===== src/rtl/uart_core.sv =====
// UART transmitter/receiver pair with load/unload handshakes.
// TX runs on a 1x baud tick; RX oversamples on a 16x tick and samples mid-bit.
module uart_core #(
    parameter int STOP_BITS = 1
) (
    input  logic       clk,
    input  logic       reset,
    input  logic       tx_tick,
    input  logic       rx_tick,
    input  logic       ld_tx_req,
    output logic       ld_tx_ack,
    input  logic [7:0] tx_data,
    input  logic       tx_enable,
    output logic       tx_out,
    output logic       tx_empty,
    input  logic       uld_rx_req,
    output logic       uld_rx_ack,
    output logic [7:0] rx_data,
    input  logic       rx_enable,
    input  logic       rx_in,
    output logic       rx_empty,
    output logic       rx_frame_err,
    output logic       rx_overrun
);

    localparam logic STOP_LAST = (STOP_BITS == 2) ? 1'b1 : 1'b0;

    typedef enum logic [1:0] {TX_IDLE, TX_START, TX_DATA, TX_STOP} tx_state_t;
    typedef enum logic [1:0] {RX_IDLE, RX_START, RX_DATA, RX_STOP} rx_state_t;

    tx_state_t  r_tx_state, w_tx_state_next;
    logic [2:0] r_tx_bit_cnt, w_tx_bit_cnt_next;
    logic       r_tx_stop_cnt, w_tx_stop_cnt_next;
    logic       r_tx_out, w_tx_out_next;
    logic       w_tx_done;
    logic [7:0] r_tx_hold;
    logic       r_tx_empty;
    logic       r_ld_tx_ack;
    logic       w_tx_load;

    rx_state_t  r_rx_state, w_rx_state_next;
    logic [3:0] r_rx_tick_cnt, w_rx_tick_cnt_next;
    logic [2:0] r_rx_bit_cnt, w_rx_bit_cnt_next;
    logic [7:0] r_rx_shift, w_rx_shift_next;
    logic       w_rx_done;
    logic       w_rx_ferr;
    logic       r_rx_sync1, r_rx_sync2;
    logic [7:0] r_rx_hold;
    logic       r_rx_empty;
    logic       r_rx_ferr_pend, r_rx_ovr_pend;
    logic       r_uld_rx_ack;
    logic [7:0] r_rx_data;
    logic       r_rx_frame_err, r_rx_overrun;
    logic       w_rx_unload;

    assign w_tx_load   = ld_tx_req && !r_ld_tx_ack && r_tx_empty;
    assign w_rx_unload = uld_rx_req && !r_uld_rx_ack && !r_rx_empty;

    // The holding register doubles as the shift source: it cannot be reloaded
    // until the frame ends because tx_empty stays low throughout.
    always_comb begin
        w_tx_state_next    = r_tx_state;
        w_tx_bit_cnt_next  = r_tx_bit_cnt;
        w_tx_stop_cnt_next = r_tx_stop_cnt;
        w_tx_out_next      = r_tx_out;
        w_tx_done          = 1'b0;
        if (tx_tick) begin
            unique case (r_tx_state)
                TX_IDLE: begin
                    if (!r_tx_empty && tx_enable) begin
                        w_tx_state_next = TX_START;
                        w_tx_out_next   = 1'b0;
                    end
                end
                TX_START: begin
                    w_tx_state_next   = TX_DATA;
                    w_tx_bit_cnt_next = 3'd0;
                    w_tx_out_next     = r_tx_hold[0];
                end
                TX_DATA: begin
                    if (r_tx_bit_cnt == 3'd7) begin
                        w_tx_state_next    = TX_STOP;
                        w_tx_stop_cnt_next = 1'b0;
                        w_tx_out_next      = 1'b1;
                    end else begin
                        w_tx_bit_cnt_next = r_tx_bit_cnt + 3'd1;
                        w_tx_out_next     = r_tx_hold[r_tx_bit_cnt + 3'd1];
                    end
                end
                TX_STOP: begin
                    if (r_tx_stop_cnt == STOP_LAST) begin
                        w_tx_state_next = TX_IDLE;
                        w_tx_done       = 1'b1;
                    end else begin
                        w_tx_stop_cnt_next = 1'b1;
                    end
                end
                default: w_tx_state_next = TX_IDLE;
            endcase
        end
    end

    always_ff @(posedge clk) begin
        if (reset) begin
            r_tx_state    <= TX_IDLE;
            r_tx_bit_cnt  <= 3'd0;
            r_tx_stop_cnt <= 1'b0;
            r_tx_out      <= 1'b1;
        end else begin
            r_tx_state    <= w_tx_state_next;
            r_tx_bit_cnt  <= w_tx_bit_cnt_next;
            r_tx_stop_cnt <= w_tx_stop_cnt_next;
            r_tx_out      <= w_tx_out_next;
        end
    end

    always_ff @(posedge clk) begin
        if (reset) begin
            r_tx_hold   <= 8'h00;
            r_tx_empty  <= 1'b1;
            r_ld_tx_ack <= 1'b0;
        end else if (w_tx_load) begin
            r_tx_hold   <= tx_data;
            r_tx_empty  <= 1'b0;
            r_ld_tx_ack <= 1'b1;
        end else begin
            if (!ld_tx_req) r_ld_tx_ack <= 1'b0;
            if (w_tx_done)  r_tx_empty  <= 1'b1;
        end
    end

    always_ff @(posedge clk) begin
        if (reset) begin
            r_rx_sync1 <= 1'b1;
            r_rx_sync2 <= 1'b1;
        end else begin
            r_rx_sync1 <= rx_in;
            r_rx_sync2 <= r_rx_sync1;
        end
    end

    // Start is confirmed 8 ticks after the falling edge, which centres every
    // later 16-tick sample in its bit.
    always_comb begin
        w_rx_state_next    = r_rx_state;
        w_rx_tick_cnt_next = r_rx_tick_cnt;
        w_rx_bit_cnt_next  = r_rx_bit_cnt;
        w_rx_shift_next    = r_rx_shift;
        w_rx_done          = 1'b0;
        w_rx_ferr          = 1'b0;
        if (rx_tick) begin
            unique case (r_rx_state)
                RX_IDLE: begin
                    if (!r_rx_sync2 && rx_enable) begin
                        w_rx_state_next    = RX_START;
                        w_rx_tick_cnt_next = 4'd0;
                    end
                end
                RX_START: begin
                    if (r_rx_tick_cnt == 4'd7) begin
                        w_rx_tick_cnt_next = 4'd0;
                        w_rx_bit_cnt_next  = 3'd0;
                        w_rx_state_next    = r_rx_sync2 ? RX_IDLE : RX_DATA;
                    end else begin
                        w_rx_tick_cnt_next = r_rx_tick_cnt + 4'd1;
                    end
                end
                RX_DATA: begin
                    if (r_rx_tick_cnt == 4'd15) begin
                        w_rx_tick_cnt_next = 4'd0;
                        w_rx_shift_next    = {r_rx_sync2, r_rx_shift[7:1]};
                        if (r_rx_bit_cnt == 3'd7) w_rx_state_next = RX_STOP;
                        else                      w_rx_bit_cnt_next = r_rx_bit_cnt + 3'd1;
                    end else begin
                        w_rx_tick_cnt_next = r_rx_tick_cnt + 4'd1;
                    end
                end
                RX_STOP: begin
                    if (r_rx_tick_cnt == 4'd15) begin
                        w_rx_state_next    = RX_IDLE;
                        w_rx_tick_cnt_next = 4'd0;
                        w_rx_done          = 1'b1;
                        w_rx_ferr          = !r_rx_sync2;
                    end else begin
                        w_rx_tick_cnt_next = r_rx_tick_cnt + 4'd1;
                    end
                end
                default: w_rx_state_next = RX_IDLE;
            endcase
        end
    end

    always_ff @(posedge clk) begin
        if (reset) begin
            r_rx_state    <= RX_IDLE;
            r_rx_tick_cnt <= 4'd0;
            r_rx_bit_cnt  <= 3'd0;
            r_rx_shift    <= 8'h00;
        end else begin
            r_rx_state    <= w_rx_state_next;
            r_rx_tick_cnt <= w_rx_tick_cnt_next;
            r_rx_bit_cnt  <= w_rx_bit_cnt_next;
            r_rx_shift    <= w_rx_shift_next;
        end
    end

    // A completion coinciding with an unload refills holding without overrun.
    always_ff @(posedge clk) begin
        if (reset) begin
            r_rx_hold      <= 8'h00;
            r_rx_empty     <= 1'b1;
            r_rx_ferr_pend <= 1'b0;
            r_rx_ovr_pend  <= 1'b0;
            r_uld_rx_ack   <= 1'b0;
            r_rx_data      <= 8'h00;
            r_rx_frame_err <= 1'b0;
            r_rx_overrun   <= 1'b0;
        end else begin
            if (w_rx_unload) begin
                r_rx_data      <= r_rx_hold;
                r_rx_frame_err <= r_rx_ferr_pend;
                r_rx_overrun   <= r_rx_ovr_pend;
                r_uld_rx_ack   <= 1'b1;
            end else if (!uld_rx_req) begin
                r_uld_rx_ack   <= 1'b0;
            end
            if (w_rx_done) begin
                r_rx_hold      <= r_rx_shift;
                r_rx_empty     <= 1'b0;
                r_rx_ferr_pend <= w_rx_ferr;
                r_rx_ovr_pend  <= !r_rx_empty && !w_rx_unload;
            end else if (w_rx_unload) begin
                r_rx_empty     <= 1'b1;
                r_rx_ferr_pend <= 1'b0;
                r_rx_ovr_pend  <= 1'b0;
            end
        end
    end

    assign ld_tx_ack    = r_ld_tx_ack;
    assign tx_out       = r_tx_out;
    assign tx_empty     = r_tx_empty;
    assign uld_rx_ack   = r_uld_rx_ack;
    assign rx_data      = r_rx_data;
    assign rx_empty     = r_rx_empty;
    assign rx_frame_err = r_rx_frame_err;
    assign rx_overrun   = r_rx_overrun;

endmodule


===== config.mk =====
export PLATFORM = asap7
export DESIGN_NAME = uart_core
export DESIGN_NICKNAME = d
export VERILOG_FILES = /design/src/rtl/uart_core.sv
export SDC_FILE = /design/constraint.sdc
export NUM_CORES = 1
export LEC_CHECK = 0
export BUFFER_PORTS_ARGS = -buffer_cell BUFx3_ASAP7_75t_R
export CAP_MARGIN = 5
export CORE_ASPECT_RATIO = 1.75
export CORE_MARGIN = 0.5
export CORE_UTILIZATION = 50
export CORNER = WC
export CTS_BUF_LIST = BUFx8_ASAP7_75t_R BUFx16f_ASAP7_75t_R
export CTS_CLUSTER_SIZE = 25
export DETAILED_ROUTE_END_ITERATION = 16
export PLACE_DENSITY = 0.71
export SLEW_MARGIN = 25
export SYNTH_ARGS = -nofsm -noshare
export SYNTH_HDL_FRONTEND = slang
export SYNTH_SLANG_ARGS = --single-unit

===== constraint.sdc =====
# times in ps, capacitances in fF
create_clock -name clk -period 500 [get_ports clk]
set_clock_uncertainty 10 [all_clocks]
set_input_delay 100 -clock clk [delete_from_list [all_inputs] [get_ports clk]]
set_output_delay 100 -clock clk [all_outputs]
set_load 1 [all_outputs]

==> flow_summary_export.csv, run 1 <==
group,metric,value,unit
timing,setup_viol,0,
clock_network,clockRootBuffer,"BUFx8",
worst_setup_path,r2r_end,"r_rx_state[0]",
clock_network,clk_latency,73,ps
power,p_leak,575,nW
route,vias,2495,
worst_setup_path,crit_slowest_cell,"DFFHQNx1",
die,die_x,7.85,um
worst_setup_path,path_cells,"INVx1 > OA211x2 > OR4x1 > XNOR2x2 > AND2x2",
clock_network,cts_made_buffers,9,
worst_setup_path,cp-start-kind,"register",
synthesis,synth_seq_cells,57,
timing,hold_viol_final,0,
route,ant_nets,0,
global_route,grt_pass1_wl,1.01,mm
route,vias_per_cell,5.97,
route,wl_m2,222,um
timing,finalMaxSlewViolations,0,
worst_setup_path,critPathCaptureType,"register",
timing,rsz0062_at_grt,"false",
die,core,80.8,um^2
die,num_rows,44,
timing,fmax,2.39,GHz
synthesis,synth_flop_cell,"DFFHQNx1",
route,wl,587,um
min_path,hp-class,"in2reg",
synthesis,ys_warn_count,1,
route,wl_m4,27,um
power,p_sw,0.0491,mW
power,vdd_drop_max,1.54,mV
outcome,status,"finished, final reports clean",
worst_setup_path,r2r_cells,5,
min_path,hold_path_end,"r_tx_state[0]",
clock_network,post-cts-setup-buffer-count,0,
die,die_y,13.0,um
timing,min_period,418,ps
worst_setup_path,r2r_slack,82,ps
timing,tns,0,ps
die,dieArea,102,um^2
place,gp_congestion,0.496,
global_route,gr-total-overflow,0,
power,intPower,0.169,mW
clock_network,ctsResizeCount,0,
finish,antenna_cells,0,
clock_network,clock_path_buffers,2,
worst_setup_path,slowest_delay,110,ps
finish,final_util,54.5,%
synthesis,syn_nets,351,
route,drt_iter0_markers,60,
route,top_layer,"M5",
timing,tightestPinTransition,213,ps
synthesis,synth.avg_cell_area,0.123,um^2
synthesis,yosysUniqueCellTypes,26,
worst_setup_path,worstSetupPathType,"reg2reg",
min_path,hold_depth,2,
power,pwr-share-seq,51.5,%
synthesis,syn_area,41.0,um^2
route,drcViolationCount,0,
finish,finalNetCount,343,
place,dp_hpwl,423,um
finish,drive_gt1_share,34.8,%
clock_network,cts_tree,"done",
route,dr.pass1.iters,3,
finish,fillers,435,
synthesis,ys_seq_area_share,40.5,%
power,finalPower,0.219,mW
synthesis,synth_cells,334,
min_path,hold_start,"tx_tick",
clock_network,htreeDepth,3,
worst_setup_path,cp.required,546,ps
global_route,grt_pass1_vias,2388,
clock_network,holdBufCountCts,0,
die,io_pins,32,
route,wl_m3,318,um
worst_setup_path,critPathMaxFanout,7,
die,initial_utilization,50.8,%
worst_setup_path,r2r-start,"r_rx_state[0]",
finish,area_growth,7.42,%
global_route,grtUsageTotal,7.99,%
synthesis,async_flop_share,0,%
timing,finalCritPeriodShare,83.6,%
job,cap_violations,0,
power,p_sw_share,22.5,%
power,power_frac_comb,8.0,%
place,port_buffers,31,
power,p_clk_share,40.5,%
worst_setup_path,worstPathArrival,464,ps
global_route,grt_start_max_net_pins,28,
power,power.density,4960,nW/um^2
timing,relSlewSlack,33.4,%
clock_network,cts.sinks,57,
route,wl_per_cell,1.40,um
clock_network,clkTransAtPathRegs,20,ps
## critical path, delay by kind of cell, from the launching register on
family,cells,cell delay [ps]
flops,1,110
simple gates,2,99
compound gates,1,73
buf+inv,1,60
xor+xnor,1,49
## cell type report
cell class | count | area [um^2] | share of cell area [%]
repair buffers | 37 | 3.19 | 7.24
clock inverters | 6 | 0.335 | 0.761
clock buffers | 9 | 1.57 | 3.57
multi-input cells | 178 | 17.9 | 40.6
well taps | 88 | 2.57 | 5.82
inverters | 43 | 1.90 | 4.30
flip-flops and latches | 57 | 16.6 | 37.7
## metal layers
layer | track usage (%) | vias to the layer above
M1 | - | 1067
M2 | 16.3 | 1327
M3 | 16.7 | 73
M4 | 2.97 | 28
M5 | 2.86 | 0
M6 | 0 | 0
M7 | 0 | -
## through the flow
stage               area, um^2  setup WS [ps]  cells  hold slack [ps]
floorplan                 41.0           87.7    334             57.4
finish                    44.1           82.2    418             47.6
global placement          42.2           82.1    403             58.2
detailed placement        42.2           80.0    403             58.2
CTS                       44.1           85.3    418             46.9
global route              44.1           74.7    418             46.3
## sequential cells by signal (all words and copies together) (netlist names), 2 cells and up
signal         count
r_rx_hold          8
r_rx_bit_cnt       3
rx_data            8
r_rx_shift         8
r_tx_bit_cnt       3
r_tx_state         2
r_tx_hold          8
r_rx_tick_cnt      4
r_rx_state         2
## Yosys cell counts (2+ instances only)
library cell	instances	area, um^2
OAI21x1	2	0.233
BUFx6f	3	0.437
INVx1	43	1.88
AND2x2	10	0.875
NOR2x1	8	0.700
DFFHQNx1	57	16.6
AO221x1	2	0.292
AND3x1	9	0.787
OA211x2	40	4.67
AND4x1	4	0.408
NAND2x1	38	3.32
OA21x2	10	1.02
OR3x1	9	0.787
BUFx3	7	0.612
BUFx2	44	3.21
AOI211x1	2	0.350
OR2x2	2	0.175
XNOR2x2	2	0.321
AO21x1	23	2.01
OR4x1	7	0.714
AOI21x1	7	0.816
## worst max path at each step
stage               depth (start not counted)  slack [ps]       endpoint        startpoint
detailed placement                          5          80  r_rx_state[0]     r_rx_state[0]
global placement                            5          82  r_rx_state[0]     r_rx_state[0]
floorplan                                   7          88   r_rx_hold[1]  r_rx_tick_cnt[2]
CTS                                         5          85  r_rx_state[0]     r_rx_state[0]
global route                                5          75  r_rx_state[0]     r_rx_state[0]
finish                                      5          82  r_rx_state[0]     r_rx_state[0]
## cell usage in the layout, fill, tap and decap left out
master and n:
INVx2 4, AOI21x1 7, AND3x1 9, OA211x2 40, NOR2x1 8, AO221x1 2
DFFHQNx1 57, AND4x1 4, AOI211x1 2, XNOR2x2 2, NAND2x1 38, BUFx8 9
INVx3 1, OR3x1 9, OR2x2 2, AO32x1 1, INVx1 44, BUFx3 31
OAI21x1 2, OA21x2 10, BUFx5 1, OR4x1 7, AND2x2 10, NOR3x1 1
OAI22x1 1, AO21x1 23, BUFx2 5
## power by group through the flow
stage / Sequential, mW / Clock, mW / Combinational (mW)
after floorplan: 0.115 / 0 / 0.0152
after CTS: 0.112 / 0.0898 / 0.0175
final: 0.112 / 0.0886 / 0.0175
after global routing: 0.113 / 0.0940 / 0.0185
after detailed placement: 0.116 / 0 / 0.0174
after global placement: 0.116 / 0 / 0.0174
## cells by family (layout without fill, tap and decap cells)
family	after synthesis	after routing	share of synthesized area, %
and+or+nand+nor	88	88	19.3
xor gates and xnor gates	2	2	0.782
buffers and inverters	99	95	15.9
DFF	57	57	40.5
AOI/OAI and AO/OA	88	88	23.5
Note: power is estimated with default switching activity, not from simulation.
==> run 2, diff against run 1 <==
PLACE_DENSITY = 0.74   (was 0.71)
clock period = 375 ps   (was 500 ps; I/O delays follow)
==> flow_summary_export.csv, run 2 (synthesized netlist as in run 1, its figures left out) <==
group,metric,value,unit
place,dp_slack,-6.79,ps
global_route,grt_start_max_net_pins,23,
finish,final_cell_area,46.0,um^2
timing,finalCritPeriodShare,100,%
outcome,violations,"setup timing",
route,wl_m4,34,um
power,p_leak,622,nW
worst_setup_path,path_buf_inv,0,
die,die_y,13.0,um
clock_network,cts.sinks,57,
timing,min_period,376,ps
route,drt_iter0_markers,52,
finish,layout_commonest_cell,"DFFHQNx1",
route,ant_nets,0,
job,cap_violations,0,
power,vdd_drop_max,2.15,mV
die,die_x,7.85,um
timing,hold_viol_final,0,
timing,rsz0062_at_grt,"true",
route,drcViolationCount,0,
finish,mostFrequentLayoutCells,"57 x DFFHQNx1, 42 x INVx1, 40 x OA211x2, 38 x NAND2x1, 35 x BUFx3",
worst_setup_path,slowest_delay,92,ps
die,dieArea,102,um^2
clock_network,holdBufCountCts,0,
timing,fmax,2.66,GHz
power,finalPower,0.299,mW
route,wl_m2,216,um
clock_network,clk_latency,73,ps
min_path,hp-class,"in2reg",
worst_setup_path,worstPathArrival,421,ps
finish,area_growth,12.0,%
timing,finalMaxSlewViolations,0,
global_route,gr-total-overflow,0,
finish,instances_no_fill,440,
clock_network,cts_made_buffers,9,
route,vias,2628,
finish,drive_gt1_share,39.5,%
timing,setup_viol,1,
finish,final_util,56.9,%
clock_network,htreeDepth,3,
place,dp_hpwl,448,um
place,placed_area,43.7,um^2
die,io_pins,32,
worst_setup_path,path_cells,"OR4x1 > AND2x2 > OR4x1 > XNOR2x2 > AND2x2",
route,wl_per_cell,1.39,um
clock_network,clkTransAtPathRegs,20,ps
finish,finalNetCount,365,
outcome,status,"finished with violations",
place,dp.cells,422,
timing,fin_ws,-0.617,ps
timing,relSlewSlack,65.5,%
die,initial_utilization,50.8,%
die,num_rows,44,
worst_setup_path,crit_slowest_cell,"DFFHQNx1",
place,port_buffers,31,
global_route,grtUsageTotal,8.11,%
route,wl,610,um
route,wl_m3,336,um
global_route,grt_pass1_wl,1.01,mm
global_route,grt_pass1_vias,2444,
place,gp_congestion,0.502,
worst_setup_path,worstSetupPathType,"reg2reg",
route,dr.pass1.iters,4,
worst_setup_path,path_delay_family,"simple AND/OR/NAND/NOR gates",
worst_setup_path,critPathCaptureType,"register",
clock_network,clock_path_buffers,2,
die,core,80.8,um^2
timing,tightestPinTransition,110,ps
finish,antenna_cells,0,
worst_setup_path,critPathMaxFanout,4,
worst_setup_path,cp.required,420,ps
power,power.density,6500,nW/um^2
clock_network,clockRootBuffer,"BUFx8",
clock_network,cts_tree,"done",
worst_setup_path,cp-start-kind,"register",
route,vias_per_cell,5.97,
-- run 2: changes by cell type in the layout (fill, tap and decap cells not counted), moves of 2 or more --
cell,before,now
BUFx2,5,22
INVx1,44,42
BUFx3,31,35
INVx2,4,6
BUFx6f,0,2
-- run 2: layout make-up --
class	instances	area, um^2
timing repair buffer	59	4.96
clock buffer	10	1.75
clock inverter	5	0.277
inverter	43	1.91
multi-input combinational	178	17.9
sequential	57	16.6
tap	88	2.57
fill	424	34.8
-- run 2: metrics by stage --
| step | TNS [ps] | hold slack, ps |
|---|---|---|
| after floorplan | -367 | 57.4 |
| after global placement | -2.46 | 58.0 |
| after detailed placement | -6.79 | 58.0 |
| after CTS | -0.235 | 11.0 |
| after global routing | -6.90 | 9.48 |
| final | -0.617 | 11.9 |
-- run 2: path summary, 6_finish.rpt --
path / cells after the start / slack [ps] / endpoint / startpoint
max: 5 / -0.6 / r_rx_state[0] / r_rx_tick_cnt[0]
min: 2 / 12 / r_rx_bit_cnt[2] / reset
max reg2reg: 5 / -0.6 / r_rx_state[0] / r_rx_tick_cnt[0]
min reg2reg: 1 / 58 / r_rx_sync2 / r_rx_sync1
-- run 2: what timing repair did --
item | in CTS | in global routing
gates resized for setup | 0 | 1
pin swaps | 1 | 1
setup endpoints to repair | 1 | 16
setup buffers | 2 | 1
-- run 2: report_power, final --
part           internal [mW]  leakage, nW  switching, mW
clock network         0.0729         36.2         0.0512
logic                 0.0130          437         0.0117
registers              0.147          150        0.00273
-- run 2: per-layer routing --
layer  global-route usage (%)  vias up  share of wire [%]
M3                       17.3      102                 55
M5                       3.24        0                3.4
M4                       2.88       27                5.6
M7                          0        -                  0
M1                          -     1111                  -
M2                       16.0     1388                 35
M6                          0        0                  0
==> run 3, diff against run 2 <==
--- a/config.mk
+++ b/config.mk
@@ -10,10 +10,9 @@
 export CORE_ASPECT_RATIO = 1.75
 export CORE_MARGIN = 0.5
-export CORE_UTILIZATION = 50
+export CORE_UTILIZATION = 30
 export CORNER = WC
 export CTS_BUF_LIST = BUFx8_ASAP7_75t_R BUFx16f_ASAP7_75t_R
 export CTS_CLUSTER_SIZE = 25
 export DETAILED_ROUTE_END_ITERATION = 16
-export PLACE_DENSITY = 0.74
 export SLEW_MARGIN = 25
 export SYNTH_ARGS = -nofsm -noshare
==> constraint.sdc (replaced) <==
# times in ps, capacitances in fF
create_clock -name clk -period 470 [get_ports clk]
set_clock_uncertainty 10 [all_clocks]
set_input_delay 70.5 -clock clk [delete_from_list [all_inputs] [get_ports clk]]
set_output_delay 70.5 -clock clk [all_outputs]
set_load 1 [all_outputs]
==> flow_summary_export.csv, run 3 (synthesized netlist as in run 1, its figures left out) <==
group,metric,value,unit
place,placed_area,43.1,um^2
route,wl,645,um
clock_network,clk_latency,74,ps
global_route,grt_pass1_wl,1.08,mm
route,ant_nets,0,
global_route,grtUsageTotal,5.21,%
job,cap_violations,0,
die,dieArea,162,um^2
power,p_leak,588,nW
finish,layout_commonest_cell,"DFFHQNx1",
min_path,hp-class,"in2reg",
timing,hold_viol_final,0,
clock_network,clock_path_buffers,2,
die,num_rows,57,
outcome,status,"finished, final reports clean",
worst_setup_path,path_cells,"OR4x1 > OR4x1 > BUFx3 > AO21x1 > AOI211x1",
timing,setup_viol,0,
clock_network,cts_made_buffers,9,
finish,area_growth,10.6,%
power,vdd_drop_max,1.39,mV
die,initial_utilization,30.5,%
worst_setup_path,cp-start-kind,"register",
worst_setup_path,slowest_delay,98,ps
clock_network,clockRootBuffer,"BUFx8",
worst_setup_path,cp.required,507,ps
finish,finalNetCount,345,
finish,mostFrequentLayoutCells,"57 x DFFHQNx1, 43 x INVx1, 40 x OA211x2, 38 x NAND2x1, 32 x BUFx3",
global_route,grt_start_max_net_pins,27,
route,dr.pass1.iters,3,
place,gp_congestion,0.518,
clock_network,cts_tree,"done",
finish,fillers,654,
clock_network,ctsResizeCount,0,
worst_setup_path,crit_slowest_cell,"DFFHQNx1",
finish,final_cell_area,45.4,um^2
worst_setup_path,path_buf_inv,1,
die,core,135,um^2
clock_network,holdBufCountCts,0,
worst_setup_path,cpMostUsedCell,"OR4x1",
route,vias,2547,
timing,tightestPinTransition,218,ps
worst_setup_path,worstPathArrival,441,ps
timing,finalCritPeriodShare,86.0,%
timing,finalMaxSlewViolations,0,
timing,min_period,404,ps
route,vias_per_cell,5.70,
finish,drive_gt1_share,35.7,%
finish,antenna_cells,0,
worst_setup_path,worstSetupPathType,"reg2reg",
worst_setup_path,critPathMaxFanout,19,
clock_network,cts.sinks,57,
worst_setup_path,critPathCaptureType,"register",
timing,fmax,2.48,GHz
timing,tns,0,ps
global_route,gr-total-overflow,0,
place,port_buffers,31,
route,drt_iter0_markers,53,
die,die_x,9.84,um
timing,relSlewSlack,31.8,%
route,wl_per_cell,1.44,um
power,power.density,5450,nW/um^2
timing,fin_hold_ws,18.1,ps
die,die_y,16.5,um
global_route,grt_pass1_vias,2444,
worst_setup_path,path_delay_family,"simple AND/OR/NAND/NOR gates",
timing,rsz0062_at_grt,"false",
clock_network,htreeDepth,3,
clock_network,post-cts-setup-buffer-count,0,
place,dp_hpwl,466,um
die,io_pins,32,
clock_network,clkTransAtPathRegs,21,ps
route,drcViolationCount,0,
-- run 3: cell count changes in the layout (fill, tap and decap cells not counted) --
cell,previous run,this run
BUFx8,10,9
BUFx16f,0,1
BUFx3,35,32
BUFx2,22,6
INVx1,42,43
BUFx6f,2,1
INVx3,0,2
INVx2,6,4
-- run 3: metal layers --
metal  GRT usage, %  vias up  wire length (um)
M1                -     1072                 -
M2             10.6     1350               245
M3             10.7       97               330
M4             1.77       28                39
M5             2.42        0                29
M6                0        0                 0
M7                0        -                 0
-- run 3: worst paths after layout --
check                    from            end  slack (ps)  cells after the start
max          r_rx_tick_cnt[0]  r_rx_ovr_pend          66                      5
min                   tx_tick  r_tx_state[0]          18                      2
max reg2reg  r_rx_tick_cnt[0]  r_rx_ovr_pend          66                      5
min reg2reg        r_rx_sync1     r_rx_sync2          59                      1
-- run 3: layout make-up --
type / instances / area (um^2) / share of cell area [%]
well taps: 114 / 3.32 / 7.32
flip-flops and latches: 57 / 16.6 / 36.6
clock buffers: 10 / 1.90 / 4.18
repair buffers: 39 / 3.38 / 7.45
multi-input cells: 178 / 17.9 / 39.4
inverters: 43 / 1.90 / 4.18
clock inverters: 6 / 0.365 / 0.803
-- run 3: report_power, final --
part / leakage, nW / total [mW] / switching, mW / internal, mW
clock: 41.4 / 0.109 / 0.0442 / 0.0648
sequential: 150 / 0.119 / 0.00238 / 0.117
combinational: 397 / 0.0190 / 0.00897 / 0.00966
total: 588 / 0.248 / 0.0556 / 0.191
-- run 3: through the flow --
step	power (mW)	cells	setup slack [ps]	utilization [%]
4_1_cts	0.249	447	67.9	33.7
6_report	0.248	447	66.0	33.7
3_5_place_dp	0.142	431	68.0	32.0
5_1_grt	0.255	447	53.6	33.7
3_3_place_gp	0.142	431	73.0	32.0
2_1_floorplan	0.139	334	57.7	-
